[src/rtl/sub_serial16.sv]
// rtl/sub_serial16.sv - multi-cycle slice-serial two's-complement subtractor (a - b - b_in)
module sub_serial16 #(
    parameter int WIDTH = 16,
    parameter int SLICE = 4
) (
    input  logic             clk,
    input  logic             reset,
    input  logic             start,
    input  logic [WIDTH-1:0] a,
    input  logic [WIDTH-1:0] b,
    input  logic             b_in,
    output logic [WIDTH-1:0] diff,
    output logic             borrow_out,
    output logic             overflow,
    output logic             busy,
    output logic             done
);

    localparam int NSLICE = WIDTH / SLICE;
    localparam int CW     = (NSLICE > 1) ? $clog2(NSLICE) : 1;
    localparam logic [CW-1:0] LAST = CW'(NSLICE - 1);

    typedef enum logic [1:0] {
        IDLE = 2'd0,
        RUN  = 2'd1,
        DONE = 2'd2
    } state_t;

    state_t           state_q;
    logic [CW-1:0]    cnt_q;
    logic [WIDTH-1:0] a_q;
    logic [WIDTH-1:0] b_q;
    logic [WIDTH-1:0] res_q;
    logic             carry_q;
    logic [WIDTH-1:0] diff_q;
    logic             borrow_q;
    logic             ovf_q;
    logic             busy_q;
    logic             done_q;

    logic [SLICE:0]   sum_d;
    logic [WIDTH-1:0] res_d;
    logic             ovf_d;

    // One shared slice adder: subtraction as a + ~b + carry, carry seeded with ~b_in.
    always_comb begin
        sum_d = {1'b0, a_q[cnt_q*SLICE +: SLICE]}
              + {1'b0, ~b_q[cnt_q*SLICE +: SLICE]}
              + {{SLICE{1'b0}}, carry_q};
        res_d = res_q;
        res_d[cnt_q*SLICE +: SLICE] = sum_d[SLICE-1:0];
        ovf_d = (a_q[WIDTH-1] ^ b_q[WIDTH-1]) & (res_d[WIDTH-1] ^ a_q[WIDTH-1]);
    end

    always_ff @(posedge clk) begin
        if (reset) begin
            state_q  <= IDLE;
            cnt_q    <= '0;
            a_q      <= '0;
            b_q      <= '0;
            res_q    <= '0;
            carry_q  <= 1'b0;
            diff_q   <= '0;
            borrow_q <= 1'b0;
            ovf_q    <= 1'b0;
            busy_q   <= 1'b0;
            done_q   <= 1'b0;
        end else begin
            case (state_q)
                IDLE: begin
                    done_q <= 1'b0;
                    if (start) begin
                        a_q     <= a;
                        b_q     <= b;
                        carry_q <= ~b_in;
                        cnt_q   <= '0;
                        busy_q  <= 1'b1;
                        state_q <= RUN;
                    end
                end
                RUN: begin
                    res_q   <= res_d;
                    carry_q <= sum_d[SLICE];
                    cnt_q   <= cnt_q + 1'b1;
                    // Outputs only change here so partial slices never leak out.
                    if (cnt_q == LAST) begin
                        diff_q   <= res_d;
                        borrow_q <= ~sum_d[SLICE];
                        ovf_q    <= ovf_d;
                        done_q   <= 1'b1;
                        state_q  <= DONE;
                    end
                end
                DONE: begin
                    done_q  <= 1'b0;
                    busy_q  <= 1'b0;
                    state_q <= IDLE;
                end
                default: begin
                    state_q <= IDLE;
                    busy_q  <= 1'b0;
                    done_q  <= 1'b0;
                end
            endcase
        end
    end

    assign diff       = diff_q;
    assign borrow_out = borrow_q;
    assign overflow   = ovf_q;
    assign busy       = busy_q;
    assign done       = done_q;

endmodule
[config.mk]
export PLATFORM = asap7
export DESIGN_NAME = sub_serial16
export DESIGN_NICKNAME = d
export VERILOG_FILES = /design/src/rtl/sub_serial16.sv
export SDC_FILE = /design/constraint.sdc
export NUM_CORES = 1
export LEC_CHECK = 0
export ABC_CLOCK_PERIOD_IN_PS = 380
export BUFFER_PORTS_ARGS = -buffer_cell BUFx3_ASAP7_75t_R
export CAP_MARGIN = 20
export CORE_UTILIZATION = 40
export CORNER = TC
export DETAILED_ROUTE_END_ITERATION = 12
export SYNTH_ARGS = -nofsm -noshare
export SYNTH_HDL_FRONTEND = slang
export SYNTH_SLANG_ARGS = --single-unit
[constraint.sdc]
# times in ps, capacitances in fF
create_clock -name clk -period 380 [get_ports clk]
set_clock_uncertainty 20 [all_clocks]
set_input_delay 19 -clock clk [delete_from_list [all_inputs] [get_ports clk]]
set_output_delay 19 -clock clk [all_outputs]
set_load 1 [all_outputs]
[asap7_excerpts/config.mk]
# Excerpt of asap7/config.mk
# A value set with ?= is a default, which the design's own settings replace.
export DONT_USE_CELLS          = *x1p*_ASAP7* *xp*_ASAP7*
export DONT_USE_CELLS          += SDF* ICG*
export PLACE_DENSITY ?= 0.60
export MIN_ROUTING_LAYER       ?= M2
export MIN_CLK_ROUTING_LAYER   ?= M4
export MAX_ROUTING_LAYER       ?= M7
[asap7_excerpts/tech.lef]
# Excerpt of asap7/lef/asap7_tech_1x_201209.lef
LAYER M2
  TYPE ROUTING ;
  DIRECTION HORIZONTAL ;
  WIDTH 0.018 ;
  PITCH 0.045 0.036 ;
END M2
LAYER M3
  TYPE ROUTING ;
  DIRECTION VERTICAL ;
  PITCH 0.036 ;
  WIDTH 0.018 ;
END M3
LAYER M4
  TYPE ROUTING ;
  DIRECTION HORIZONTAL ;
  PITCH 0.048 ;
  WIDTH 0.024 ;
END M4
LAYER M5
  TYPE ROUTING ;
  DIRECTION VERTICAL ;
  PITCH 0.048 ;
  WIDTH 0.024 ;
END M5
LAYER M6
  TYPE ROUTING ;
  DIRECTION HORIZONTAL ;
  PITCH 0.064 ;
  WIDTH 0.032 ;
END M6
LAYER M7
  TYPE ROUTING ;
  DIRECTION VERTICAL ;
  PITCH 0.064 ;
  WIDTH 0.032 ;
  TYPE ROUTING ;
  DIRECTION VERTICAL ;
END M7
# Excerpt of asap7/lef/asap7sc7p5t_28_R_1x_220121a.lef
SITE asap7sc7p5t
  CLASS CORE ;
  SIZE 0.054 BY 0.270 ;
END asap7sc7p5t
[asap7_excerpts/setRC.tcl]
# Excerpt of asap7/setRC.tcl
# Resistance in kohm and capacitance in fF, per um of wire. Final timing uses extracted values instead.
set_layer_rc -layer M2 -resistance 4.62311E-02 -capacitance 1.84542E-01
set_layer_rc -layer M3 -resistance 3.63251E-02 -capacitance 1.53955E-01
set_layer_rc -layer M4 -resistance 2.03083E-02 -capacitance 1.89434E-01
set_layer_rc -layer M5 -resistance 1.93005E-02 -capacitance 1.71593E-01
set_layer_rc -layer M6 -resistance 1.18619E-02 -capacitance 1.76146E-01
set_layer_rc -layer M7 -resistance 1.25311E-02 -capacitance 1.47030E-01
set_wire_rc -signal -resistance 3.23151E-02 -capacitance 1.73323E-01
set_wire_rc -clock -resistance 5.13971E-02 -capacitance 1.44549E-01
[asap7_excerpts/cells.lib]
/* Excerpt of the cell library that the flow read, with its values unchanged. Cells: for some kinds
   of gate, the type with the most instances after synthesis of the first run. It also covers part
   of the worst setup path after layout of the first run. Delay tables are given for some arcs of
   that path, cut to the rows and columns near its slews and loads. Of an arc's conditions, only
   those that set its delay on the path are kept. All files have the units and conditions of the
   first. Everything else is left out. */
/* asap7/lib/NLDM/asap7sc7p5t_AO_RVT_TT_nldm_211120.lib.gz */
library (asap7sc7p5t_AO_RVT_TT_nldm_211120) {
  delay_model : table_lookup;
  capacitive_load_unit (1,ff);
  leakage_power_unit : "1pW";
  time_unit : "1ps";
  voltage_unit : "1V";
  input_threshold_pct_fall : 50;
  input_threshold_pct_rise : 50;
  nom_temperature : 25;
  nom_voltage : 0.7;
  output_threshold_pct_fall : 50;
  output_threshold_pct_rise : 50;
  slew_lower_threshold_pct_fall : 10;
  slew_lower_threshold_pct_rise : 10;
  slew_upper_threshold_pct_fall : 90;
  slew_upper_threshold_pct_rise : 90;
  operating_conditions (PVT_0P7V_25C) {
    process : 1;
    temperature : 25;
    voltage : 0.7;
  }
  lu_table_template (delay_template_7x7_x1) {
    variable_1 : input_net_transition;
    variable_2 : total_output_net_capacitance;
  }
  cell (AO21x1_ASAP7_75t_R) {
    area : 0.08748;
    pin (Y) {
      direction : output;
      function : "(A1 * A2) + (B)";
      timing () {
        related_pin : "B";
        timing_sense : positive_unate;
        timing_type : combinational;
        when : "(!A1 * A2)";
        cell_fall (delay_template_7x7_x1) {
          index_1 ("5, 10, 20");
          index_2 ("0.72, 1.44");
          values ( \
            "20.81, 23.8612", \
            "22.0584, 25.1099", \
            "24.6174, 27.6486" \
          );
        }
      }
    }
    pin (A1) {
      direction : input;
      capacitance : 0.556025;
    }
    pin (A2) {
      direction : input;
      capacitance : 0.57002;
    }
    pin (B) {
      direction : input;
      capacitance : 0.570737;
    }
  }
}
/* asap7/lib/NLDM/asap7sc7p5t_INVBUF_RVT_TT_nldm_220122.lib.gz */
library (asap7sc7p5t_INVBUF_RVT_TT_nldm_211120) {
  lu_table_template (delay_template_7x7_x1) {
    variable_1 : input_net_transition;
    variable_2 : total_output_net_capacitance;
  }
  cell (BUFx3_ASAP7_75t_R) {
    area : 0.08748;
    pin (Y) {
      direction : output;
      function : "A";
      timing () {
        related_pin : "A";
        timing_sense : positive_unate;
        timing_type : combinational;
        cell_rise (delay_template_7x7_x1) {
          index_1 ("20, 40, 80, 160");
          index_2 ("1.44, 2.88");
          values ( \
            "20.3993, 22.7706", \
            "25.6271, 28.069", \
            "32.6833, 35.2581", \
            "41.9449, 44.8229" \
          );
        }
      }
    }
    pin (A) {
      direction : input;
      capacitance : 0.62959;
    }
  }
  cell (INVx1_ASAP7_75t_R) {
    area : 0.04374;
    leakage_power () {
      value : 51.1588;
    }
    pin (Y) {
      direction : output;
      function : "!A";
    }
    pin (A) {
      direction : input;
      capacitance : 0.619928;
    }
  }
}
/* asap7/lib/NLDM/asap7sc7p5t_OA_RVT_TT_nldm_211120.lib.gz */
library (asap7sc7p5t_OA_RVT_TT_nldm_211120) {
  lu_table_template (delay_template_7x7_x1) {
    variable_1 : input_net_transition;
    variable_2 : total_output_net_capacitance;
  }
  cell (OA211x2_ASAP7_75t_R) {
    area : 0.11664;
    leakage_power () {
      value : 158.446;
    }
    pin (Y) {
      direction : output;
      function : "(A1 * B * C) + (A2 * B * C)";
    }
    pin (A1) {
      direction : input;
      capacitance : 0.488092;
    }
    pin (A2) {
      direction : input;
      capacitance : 0.516908;
    }
    pin (B) {
      direction : input;
      capacitance : 0.393812;
    }
    pin (C) {
      direction : input;
      capacitance : 0.404454;
    }
  }
  cell (OA31x2_ASAP7_75t_R) {
    area : 0.2187;
    pin (Y) {
      direction : output;
      function : "(A1 * B1) + (A2 * B1) + (A3 * B1)";
      timing () {
        related_pin : "A3";
        timing_sense : positive_unate;
        timing_type : combinational;
        cell_rise (delay_template_7x7_x1) {
          index_1 ("10, 20");
          index_2 ("1.44, 2.88");
          values ( \
            "26.418, 30.3392", \
            "29.3961, 33.2785" \
          );
        }
      }
    }
    pin (A1) {
      direction : input;
      capacitance : 0.881756;
    }
    pin (A2) {
      direction : input;
      capacitance : 0.886317;
    }
    pin (A3) {
      direction : input;
      capacitance : 1.06364;
    }
    pin (B1) {
      direction : input;
      capacitance : 0.5018;
    }
  }
}
/* asap7/lib/NLDM/asap7sc7p5t_SEQ_RVT_TT_nldm_220123.lib */
library (asap7sc7p5t_SEQ_RVT_TT_nldm_220123) {
  lu_table_template (delay_template_7x7) {
    variable_1 : input_net_transition;
    variable_2 : total_output_net_capacitance;
  }
  cell (DFFHQNx1_ASAP7_75t_R) {
    area : 0.2916;
    leakage_power () {
      value : 229.737;
    }
    pin (QN) {
      direction : output;
      function : "IQN";
      timing () {
        related_pin : "CLK";
        timing_sense : non_unate;
        timing_type : rising_edge;
        cell_fall (delay_template_7x7) {
          index_1 ("20, 40");
          index_2 ("1.44, 2.88");
          values ( \
            "55.6394, 63.9543", \
            "61.2689, 69.5821" \
          );
        }
      }
    }
    pin (CLK) {
      direction : input;
      capacitance : 0.474736;
    }
    pin (D) {
      direction : input;
      capacitance : 0.558822;
    }
    ff (IQN,IQNN) {
      clocked_on : "CLK";
      next_state : "!D";
    }
  }
}
/* asap7/lib/NLDM/asap7sc7p5t_SIMPLE_RVT_TT_nldm_211120.lib.gz */
library (asap7sc7p5t_SIMPLE_RVT_TT_nldm_211120) {
  lu_table_template (delay_template_7x7_x1) {
    variable_1 : input_net_transition;
    variable_2 : total_output_net_capacitance;
  }
  cell (AND2x4_ASAP7_75t_R) {
    area : 0.1458;
    pin (Y) {
      direction : output;
      function : "(A * B)";
      timing () {
        related_pin : "A";
        timing_sense : positive_unate;
        timing_type : combinational;
        cell_fall (delay_template_7x7_x1) {
          index_1 ("10, 20");
          index_2 ("2.88, 5.76");
          values ( \
            "21.0385, 24.1266", \
            "24.7494, 27.8549" \
          );
        }
      }
    }
    pin (A) {
      direction : input;
      capacitance : 1.02282;
    }
    pin (B) {
      direction : input;
      capacitance : 0.986417;
    }
  }
  cell (FAx1_ASAP7_75t_R) {
    area : 0.20412;
    pin (CON) {
      direction : output;
      function : "(!A * !B) + (!A * !CI) + (!B * !CI)";
      timing () {
        related_pin : "CI";
        timing_sense : negative_unate;
        timing_type : combinational;
        when : "(!A * B)";
        cell_rise (delay_template_7x7_x1) {
          index_1 ("5, 10, 20");
          index_2 ("1.44, 2.88");
          values ( \
            "24.3588, 35.7799", \
            "25.8776, 37.3081", \
            "28.9828, 40.3977" \
          );
        }
      }
    }
    pin (SN) {
      direction : output;
      function : "(A * B * !CI) + (A * !B * CI) + (!A * B * CI) + (!A * !B * !CI)";
    }
    pin (A) {
      direction : input;
      capacitance : 1.82696;
    }
    pin (B) {
      direction : input;
      capacitance : 1.99671;
    }
    pin (CI) {
      direction : input;
      capacitance : 1.49446;
    }
  }
  cell (NAND2x1_ASAP7_75t_R) {
    area : 0.08748;
    leakage_power () {
      value : 91.2355;
    }
    pin (Y) {
      direction : output;
      function : "(!A) + (!B)";
    }
    pin (A) {
      direction : input;
      capacitance : 0.990183;
    }
    pin (B) {
      direction : input;
      capacitance : 0.990331;
    }
  }
}
# Yosys cells after proc, flatten, opt, wreduce, memory -nomap -nowiden
# Index checks and enable logic that the tools add are counted.
[word_totals]
ff_bits = 73
inputBits = 36
output_inout_bits = 20
word_cells = 48
[classes]
add_sub_neg = 4
n_eq_ne = 4
shifts = 4
muxes = 10
n_bitwise = 7
n_reduce_logical = 8
[ops]
columns = ["cell", "count"]
rows = [
  ["negator 4 -> 34 bit", 1],
  ["variable shift 4 x 34 -> 16 bit (first input constant)", 1],
  ["indexed part select 4 x 34 -> 16 bit", 1],
  ["indexed part select 16 x 5 -> 4 bit", 2],
  ["bitwise mux 16 bit", 1],
  ["AND reduction 2 bit", 5],
  ["case mux 2 bit (2 select lines)", 2],
  ["two-way mux 2 bit", 3],
  ["adder 4 x 4 -> 5 bit", 1],
  ["adder 5 x 1 -> 5 bit", 1],
  ["!= test 2 bit (second input constant)", 2],
  ["NOT 4 bit", 1],
  ["case mux 1 bit (2 select lines)", 2],
  ["NOT 1 bit", 3],
  ["adder 2 x 1 -> 2 bit (second input constant)", 1],
  ["equality test 2 x 1 -> 1 bit (second input constant)", 1],
  ["equality test 2 bit (second input constant)", 1],
  ["logical NOT 2 bit", 1],
  ["two-way mux 1 bit", 2],
  ["nonzero test 2 bit", 1],
  ["OR reduction 2 bit", 1],
  ["XOR 1 bit", 2],
  ["bitwise AND 1 bit", 1],
]

# Depth between registers and ports, before layout
# Gate-level depths: netlist of the first run.
[depth]
word_depth = 8
mapped_depth = 13
ltp_nobuf = 11

# Least setup slack after synthesis of the first run
# No wires, ideal clock.
[synth_path]
kind = "flip-flop to flip-flop"
from = "register cnt_q[1]"
to = "register ovf_q (netlist: overflow)"
setup_time_ps = 19.8
t_arrival_ps = 381.5
t_required_ps = 340.2
slack_ps = -41.4
path_stages_with_launch = 14
n_path_buf = 3
synth_period_minus_slack_ps = 421.4
path_cell_list = "DFFHQNx1 BUFx6f BUFx3 AND2x2 AO21x1 OR2x2 OA21x2 FAx1 AND3x1 OR4x1 AO32x1 BUFx6f AND5x1 OA31x2"
[synth_between]
elab_chain_len = 8
elab_cells_between_ends = 13
classes_between = "add/sub: 3; eq/ne: 1; shift: 4; mux: 1; bitwise: 3; reduce/logical: 1"
[synth_lines]
columns = ["element", "line", "source"]
rows = [
  ["from (decl)", "30", "logic [CW-1:0] cnt_q;"],
  ["from (signal assigned)", "84", "cnt_q <= cnt_q + 1'b1;"],
  ["indexed part select 16 x 5 -> 4 bit", "48", "+ {1'b0, ~b_q[cnt_q*SLICE +: SLICE]}"],
  ["NOT 4 bit", "48", ""],
  ["adder 4 x 4 -> 5 bit", "48", ""],
  ["adder 5 x 1 -> 5 bit", "49", "+ {{SLICE{1'b0}}, carry_q};"],
  ["indexed part select 4 x 34 -> 16 bit", "51", "res_d[cnt_q*SLICE +: SLICE] = sum_d[SLICE-1:0];"],
  ["bitwise mux 16 bit", "51", ""],
  ["XOR 1 bit", "52", "ovf_d = (a_q[WIDTH-1] ^ b_q[WIDTH-1]) & (res_d[WIDTH-1] ^ a_q[WIDTH-1]);"],
  ["bitwise AND 1 bit", "52", ""],
  ["to (signal assigned)", "89", "ovf_q <= ovf_d;"],
  ["to (decl)", "37", "logic ovf_q;"],
]
# Parallel ways exist; a longest one is shown, timed or not.
# A chain may end at the register's enable or synchronous reset.

# Final worst setup path of the first run
# Ends and elaborated chain as after synthesis.

# Cells and area after synthesis of the first run, for the excerpt's cell types
[synth_cell_usage]
columns = ["lib_cell", "count", "area_um2"]
rows = [
  ["DFFHQNx1", 69, 20.120],
  ["NAND2x1", 68, 5.949],
  ["OA211x2", 67, 7.815],
  ["INVx1", 33, 1.443],
  ["AO21x1", 7, 0.612],
  ["FAx1", 2, 0.408],
  ["OA31x2", 1, 0.219],
  ["BUFx3", 1, 0.087],
  ["other types (23)", 105, 12.087],
  ["total", 353, 48.741],
]

# Slew, load and delay along the final worst setup path of the first run
# With extracted wires. A load is pins plus wire; the timer also models wire resistance, so a delay can differ from the table's value at that load.
[layout_path_start]
kind = "flip-flop to flip-flop"
launch_clk_at_ps = 62.9
[layout_path_arcs]
columns = ["lib_cell", "arc", "edge_in_out", "wire_delay_in_ps", "input_transition_ps", "fanout", "load_cap_fF", "cell_delay_ps", "t_out_ps"]
rows = [
  ["DFFHQNx1", "CLK to QN", "rise to fall", 0.0, 23.8, 2, 1.92, 59.5, 122.4],
  ["BUFx6f", "A to Y", "fall to fall", 0.1, 28.9, 7, 7.90, 27.3, 149.8],
  ["AND2x4", "A to Y", "fall to fall", 0.4, 14.8, 1, 0.82, 20.6, 170.8],
  ["AO21x1", "B to Y", "fall to fall", 0.1, 6.8, 1, 0.58, 20.7, 191.5],
  ["OR2x2", "B to Y", "fall to fall", 0.0, 9.3, 1, 0.63, 22.0, 213.5],
  ["OA21x2", "B to Y", "fall to fall", 0.0, 8.4, 1, 1.56, 18.3, 231.9],
  ["FAx1", "CI to CON", "fall to rise", 0.1, 11.9, 2, 1.66, 28.2, 260.2],
  ["BUFx3", "A to Y", "rise to rise", 0.2, 51.2, 2, 1.33, 27.4, 287.8],
  ["AND3x1", "C to Y", "rise to rise", 0.1, 9.9, 1, 0.64, 23.8, 311.7],
  ["OR4x1", "B to Y", "rise to rise", 0.0, 11.9, 1, 0.73, 16.3, 328.1],
  ["AO32x1", "A2 to Y", "rise to rise", 0.1, 10.1, 3, 2.99, 34.4, 362.6],
  ["AND5x2", "A to Y", "rise to rise", 0.3, 33.3, 1, 1.13, 37.3, 400.3],
  ["OA31x2", "A3 to Y", "rise to rise", 0.1, 15.9, 1, 0.59, 25.9, 426.2],
]
[layout_capture]
t_arrival_ps = 426.3
t_required_ps = 411.5
slack_ps = -14.8

==> results.yml, run 1 <==
run_status:
  status: "finished with violations"
  violations: "negative setup slack"
sta:
  report.final.slew_viol_count: 0
  fmax_mhz: 2530
  tightest_slew_ps: 158
  setup_viol: 4
  hold_viol: 0
  max_slew_margin_pct: 50.6
  layout_setup_ws_ps: -14.8
  fin_crit_sh_pct: 104
  post-route-min-period_ps: 395
  rsz0062_at_grt: "true"
clocking:
  clkTransAtPathRegs_ps: 24
  clock_latency_ps: 64
  h-tree-depth: 3
  clock_sinks: 69
  cts_root_buf: "BUFx4"
  clockBufferDepth: 2
  cts_tree: "built"
  ctsResizeCount: 0
  cts_buffers: 9
synthesis:
  synthesis.area_sq_um: 48.7
  synth-async-reset-ratio_pct: 0
  synth_top_area_share_pct: 41.3
  synth_top_area_cell: "DFFHQNx1"
  yosys.cell_types.count: 31
  avgSynthCellArea_sq_um: 0.138
  yosys_warnings: 1
  ys_top_cells_by_area: "DFFHQNx1 (41%), OA211x2 (16%), NAND2x1 (12%)"
  yosysSeqAreaShare_pct: 41.3
  ys_ff_latch: 69
  synth_fp_nets: 391
  synthCells: 353
  ys.flop_type: "DFFHQNx1"
worst_hold_path:
  hold_path.class: "input pin to flip-flop"
  hp-start: "start"
  whs_path_depth: 5
  hold_end: "busy"
pwr:
  fin_total_pwr_uw: 553
  vdd_ir_drop_max_v: 0.00503
  p_comb_share_pct: 23.4
  pwr-share-clk_pct: 33.0
  p_sw_uw: 154
  p_seq_share_pct: 43.5
  power_density_nw_per_um2: 8570
  p_int_uw: 399
  leakagePower_uw: 0.0602
  swShare_pct: 27.8
routing:
  vias: 3567
  drtIter0Drc: 147
  ant_nets: 0
  drt-vias-per-instance: 6.04
  wirelength_um: 936
  wire_per_inst_um: 1.58
  drc_errors: 0
  dr.pass1.iters: 4
worst_setup_path:
  reg2reg_depth: 12
  r2r_slack_ps: -15
  critPathMaxFanout: 7
  cp.arrival_ps: 426
  critPathCaptureType: "flip-flop"
  crit_type: "flip-flop to flip-flop"
  reg2reg_to: "overflow"
  crit_required_ps: 412
  start_kind: "flip-flop"
  rr_startpoint: "cnt_q[1]"
cells_and_area:
  finalNetCount: 544
  area_delta_synth_final_pct: 32.5
  layout_common_cells: "BUFx2 (102), DFFHQNx1 (69), NAND2x1 (68)"
  drive_gt1_share_pct: 59.1
  layout_commonest_cell: "BUFx2"
  diodes: 0
  fin_util_pct: 54.6
die:
  ioPinCount: 56
  dieWidth_um: 13.0
  dieArea_sq_um: 170
  die-height_um: 13.0
  core_area_sq_um: 118
  num_rows: 40
  initial_core_util_pct: 41.2
flow_run:
  maxCapViolCount: 0
placed_design:
  pre_cts_slack_ps: -17.5
  hpwl_um: 626
  port-buffer-count: 55
  place_congestion: 0.520
global_route:
  grt_max_degree: 66
  grt_overflow_total: 0
  grt_pass1_wl_um: 1560
  grt_pass1_vias: 3477
  grt_use_total_pct: 7.19
[logic make-up (layout without fill, tap and decap cells)]
| group | count (synthesis) | in the layout | synth area share [%] |
|---|---|---|---|
| buffers and inverters | 65 | 223 | 8.82 |
| AO/OA/AOI/OAI | 108 | 108 | 29.1 |
| flip-flops | 69 | 69 | 41.3 |
| AND/OR/NAND/NOR | 108 | 108 | 19.7 |
| XOR/XNOR | 1 | 1 | 0.329 |
| adder cells (fa/ha/maj) | 2 | 2 | 0.838 |
[cell type report]
class | instances | area, sq um
Clock buffer | 12 | 1.76
Fill cell | 653 | 53.8
Clock inverter | 4 | 0.408
Sequential cell | 69 | 20.1
Multi-Input combinational cell | 219 | 24.6
Timing Repair Buffer | 172 | 13.8
Tap cell | 80 | 2.33
Inverter | 35 | 1.62
[critical path: stages, from the launching register on]
cell and delay, ps:
DFFHQNx1 59, BUFx6f 27, AND2x4 21, AO21x1 21, OR2x2 22, OA21x2 18
FAx1 28, BUFx3 27, AND3x1 24, OR4x1 16, AO32x1 34, AND5x2 37
OA31x2 26
[cells in the mapped netlist (2+ instances only)]
cell type and number:
DFFHQNx1 69, NAND2x1 68, OA211x2 67, INVx1 33, BUFx2 23, AND2x2 16, AO211x2 11, OA21x2 9
AOI211x1 8, AO21x1 7, NOR2x1 7, OR2x2 5, AND3x1 4, BUFx6f 4, OR3x1 4, FAx1 2
OR4x1 2
[per-layer routing]
metal	track usage, %	wire length (um)	vias up
M7	0	0	-
M6	0	0	0
M5	2.48	30	0
M4	2.76	57	36
M3	14.6	478	111
M2	15.3	370	1905
M1	-	-	1515
[what timing repair did]
action	4_1_cts	5_1_grt
setup endpoints to repair	9	12
pin swaps	1	1
hold endpoints to repair	40	0
cloned	0	0
setup buffers	1	0
hold buffers	102	0
[power groups by stage]
stage | sequential [uW] | clock, uW | combinational, uW
CTS | 241 | 184 | 129
global placement | 250 | 0 | 106
global route | 242 | 192 | 136
floorplan | 248 | 0 | 90.7
detailed placement | 250 | 0 | 107
finish | 241 | 183 | 130
[stage by stage]
| stage | cell area (sq um) | hold WS [ps] | cells | TNS, ps |
|---|---|---|---|---|
| 2_1_floorplan | 49.3 | 18.4 | 353 | -35.7 |
| 3_3_place_gp | 54.9 | 23.5 | 472 | -37.1 |
| 3_5_place_dp | 54.9 | 23.3 | 472 | -50.9 |
| 4_1_cts | 64.6 | 3.09 | 591 | -37.8 |
| 5_1_grt | 64.6 | 1.49 | 591 | -124 |
| 6_report | 64.6 | 4.50 | 591 | -33.1 |
[registers in the layout, indices dropped and copies added, names as in the netlist]
name        count
state_q         2
busy            1
overflow        1
b_q            16
a_q            16
done            1
carry_q         1
diff           16
res_q          12
borrow_out      1
cnt_q           2
[how the worst max path moves through the flow]
| stage | startpoint | endpoint | slack, ps | depth (start not counted) |
|---|---|---|---|---|
| final | cnt_q[1] | overflow | -15 | 12 |
| after floorplan | cnt_q[1] | overflow | -10 | 13 |
| after global placement | cnt_q[1] | overflow | -14 | 11 |
| after global routing | cnt_q[1] | overflow | -24 | 12 |
| after detailed placement | cnt_q[1] | diff[13] | -17 | 11 |
| after CTS | cnt_q[1] | overflow | -14 | 12 |
Note: power is estimated with default switching activity, not from simulation.
==> inputs of run 2 (changes only) <==
==> constraint.sdc (replaced) <==
# times in ps, capacitances in fF
create_clock -name clk -period 380 [get_ports clk]
set_clock_uncertainty 20 [all_clocks]
set_input_delay 76 -clock clk [delete_from_list [all_inputs] [get_ports clk]]
set_output_delay 76 -clock clk [all_outputs]
set_load 1 [all_outputs]
==> run 2 against run 1 <==
Net effect: the flow still finishes with violations (negative setup slack); worst hold slack improved by 6.4 ps; largest power group unchanged; setup slack improved by 0.18 ps; sequential cell count did not move; die area did not move.
==> results.yml, run 2 (synthesized netlist as in run 1, its figures left out) <==
worst_hold_path:
  hold_path.class: "input pin to flip-flop"
worst_setup_path:
  critPathCaptureType: "flip-flop"
  r2r_slack_ps: -15
  reg2reg_depth: 12
  rr_startpoint: "cnt_q[1]"
  reg2reg_to: "overflow"
  crit_required_ps: 412
  critPathMaxFanout: 7
  start_kind: "flip-flop"
  crit_start: "cnt_q[1]"
  crit_type: "flip-flop to flip-flop"
  cp-endpoint: "overflow"
  cp.arrival_ps: 426
clocking:
  cts_root_buf: "BUFx4"
  cts_buffers: 9
  clockBufferDepth: 2
  clock_latency_ps: 64
  clkTransAtPathRegs_ps: 23
  cts_tree: "built"
  clock_sinks: 69
  h-tree-depth: 3
cells_and_area:
  finalNetCount: 443
  seq_area_sq_um: 20.1
  layout_common_cells: "DFFHQNx1 (69), NAND2x1 (68), BUFx3 (68)"
  fin_area_sq_um: 57.5
  fill_cells: 640
  diodes: 0
  drive_gt1_share_pct: 49.0
  multi_input_area_sq_um: 24.6
  area_delta_synth_final_pct: 17.9
  layout_commonest_cell: "DFFHQNx1"
flow_run:
  maxCapViolCount: 0
pwr:
  leakagePower_uw: 0.0529
  vdd_ir_drop_max_v: 0.00436
  p_comb_share_pct: 19.7
  p_int_uw: 409
  power_density_nw_per_um2: 9590
  p_seq_share_pct: 43.7
  pwr-share-clk_pct: 36.6
  swShare_pct: 25.9
  p_sw_uw: 143
die:
  initial_core_util_pct: 41.2
  die-height_um: 13.0
  dieWidth_um: 13.0
  core_area_sq_um: 118
  dieArea_sq_um: 170
  num_rows: 40
  ioPinCount: 56
placed_design:
  pre_cts_slack_ps: -16.0
  port-buffer-count: 55
  placed_cell_area_sq_um: 54.9
  hpwl_um: 635
  place_congestion: 0.525
sta:
  report.final.slew_viol_count: 0
  hold_viol: 0
  setup_viol: 4
  tightest_slew_ps: 144
  post-route-min-period_ps: 395
  max_slew_margin_pct: 55.1
  rsz0062_at_grt: "true"
  layout_setup_ws_ps: -14.6
  fin_crit_sh_pct: 104
  fmax_mhz: 2530
routing:
  ant_nets: 0
  drc_errors: 0
  drtIter0Drc: 87
  wire_per_inst_um: 1.76
  drt-vias-per-instance: 6.48
  dr.pass1.iters: 3
  vias: 3173
  wirelength_um: 862
global_route:
  grt_pass1_vias: 2966
  grt_max_degree: 66
  grt_overflow_total: 0
  grt_use_total_pct: 6.55
  grt_pass1_wl_um: 1400
run_status:
  violations: "negative setup slack"
  status: "finished with violations"
[run 2: metrics by stage]
| step | TNS, ps | instances | power, uW | utilization, % | hold WS [ps] |
|---|---|---|---|---|---|
| finish | -32.1 | 490 | 551 | 48.5 | 10.9 |
| global route | -131 | 490 | 569 | 48.5 | 4.96 |
| CTS | -37.7 | 490 | 555 | 48.5 | 8.93 |
| detailed placement | -48.1 | 473 | 357 | 46.4 | 33.8 |
| global placement | -35.7 | 473 | 356 | 46.4 | 33.8 |
| floorplan | -35.7 | 353 | 339 | - | 31.4 |
[run 2: layout make-up]
class	count	area share (%)
multi-input cells	219	42.7
flip-flops and latches	69	35.0
repair buffers	71	11.1
well taps	80	4.06
clock buffers	14	3.96
inverters	35	2.82
clock inverters	2	0.304
[run 2: power by group through the flow]
stage | clock network, uW | logic (uW) | registers [uW]
3_5_place_dp | 0 | 107 | 250
2_1_floorplan | 0 | 90.7 | 248
4_1_cts | 205 | 110 | 241
6_report | 202 | 109 | 241
5_1_grt | 213 | 115 | 242
3_3_place_gp | 0 | 106 | 250
[run 2: routing by layer]
layer / track usage [%] / wire [um] / vias to the layer above
M1: - / - / 1313
M2: 14.6 / 372 / 1696
M3: 11.8 / 394 / 122
M4: 2.69 / 55 / 42
M5: 3.32 / 39 / 0
M6: 0 / 0 / 0
M7: 0 / 0 / -
[run 2: worst min path at each step]
stage             start       end  slack [ps]  cells after the start
6_report          reset  diff[12]          11                      2
5_1_grt           reset  diff[12]           5                      2
4_1_cts           reset  diff[13]           9                      2
3_5_place_dp   diff[14]  diff[14]          34                      1
3_3_place_gp   diff[14]  diff[14]          34                      1
2_1_floorplan  diff[14]  diff[14]          31                      1
[run 2: repair_timing]
| action | CTS | global route |
|---|---|---|
| pin swaps | 1 | 1 |
| gates resized for setup | 0 | 0 |
| setup endpoints to repair | 9 | 12 |
| hold buffers | 0 | 0 |
| cloned | 0 | 0 |
| setup buffers | 1 | 0 |
[run 2: worst max-delay path, stage by stage (launching register included)]
cell and delay [ps]:
DFFHQNx1 59, BUFx6f 27, AND2x4 21, AO21x1 21, OR2x2 22, OA21x2 18, FAx1 28, BUFx3 27
AND3x1 24, OR4x1 17, AO32x1 35, AND5x2 37, OA31x2 26
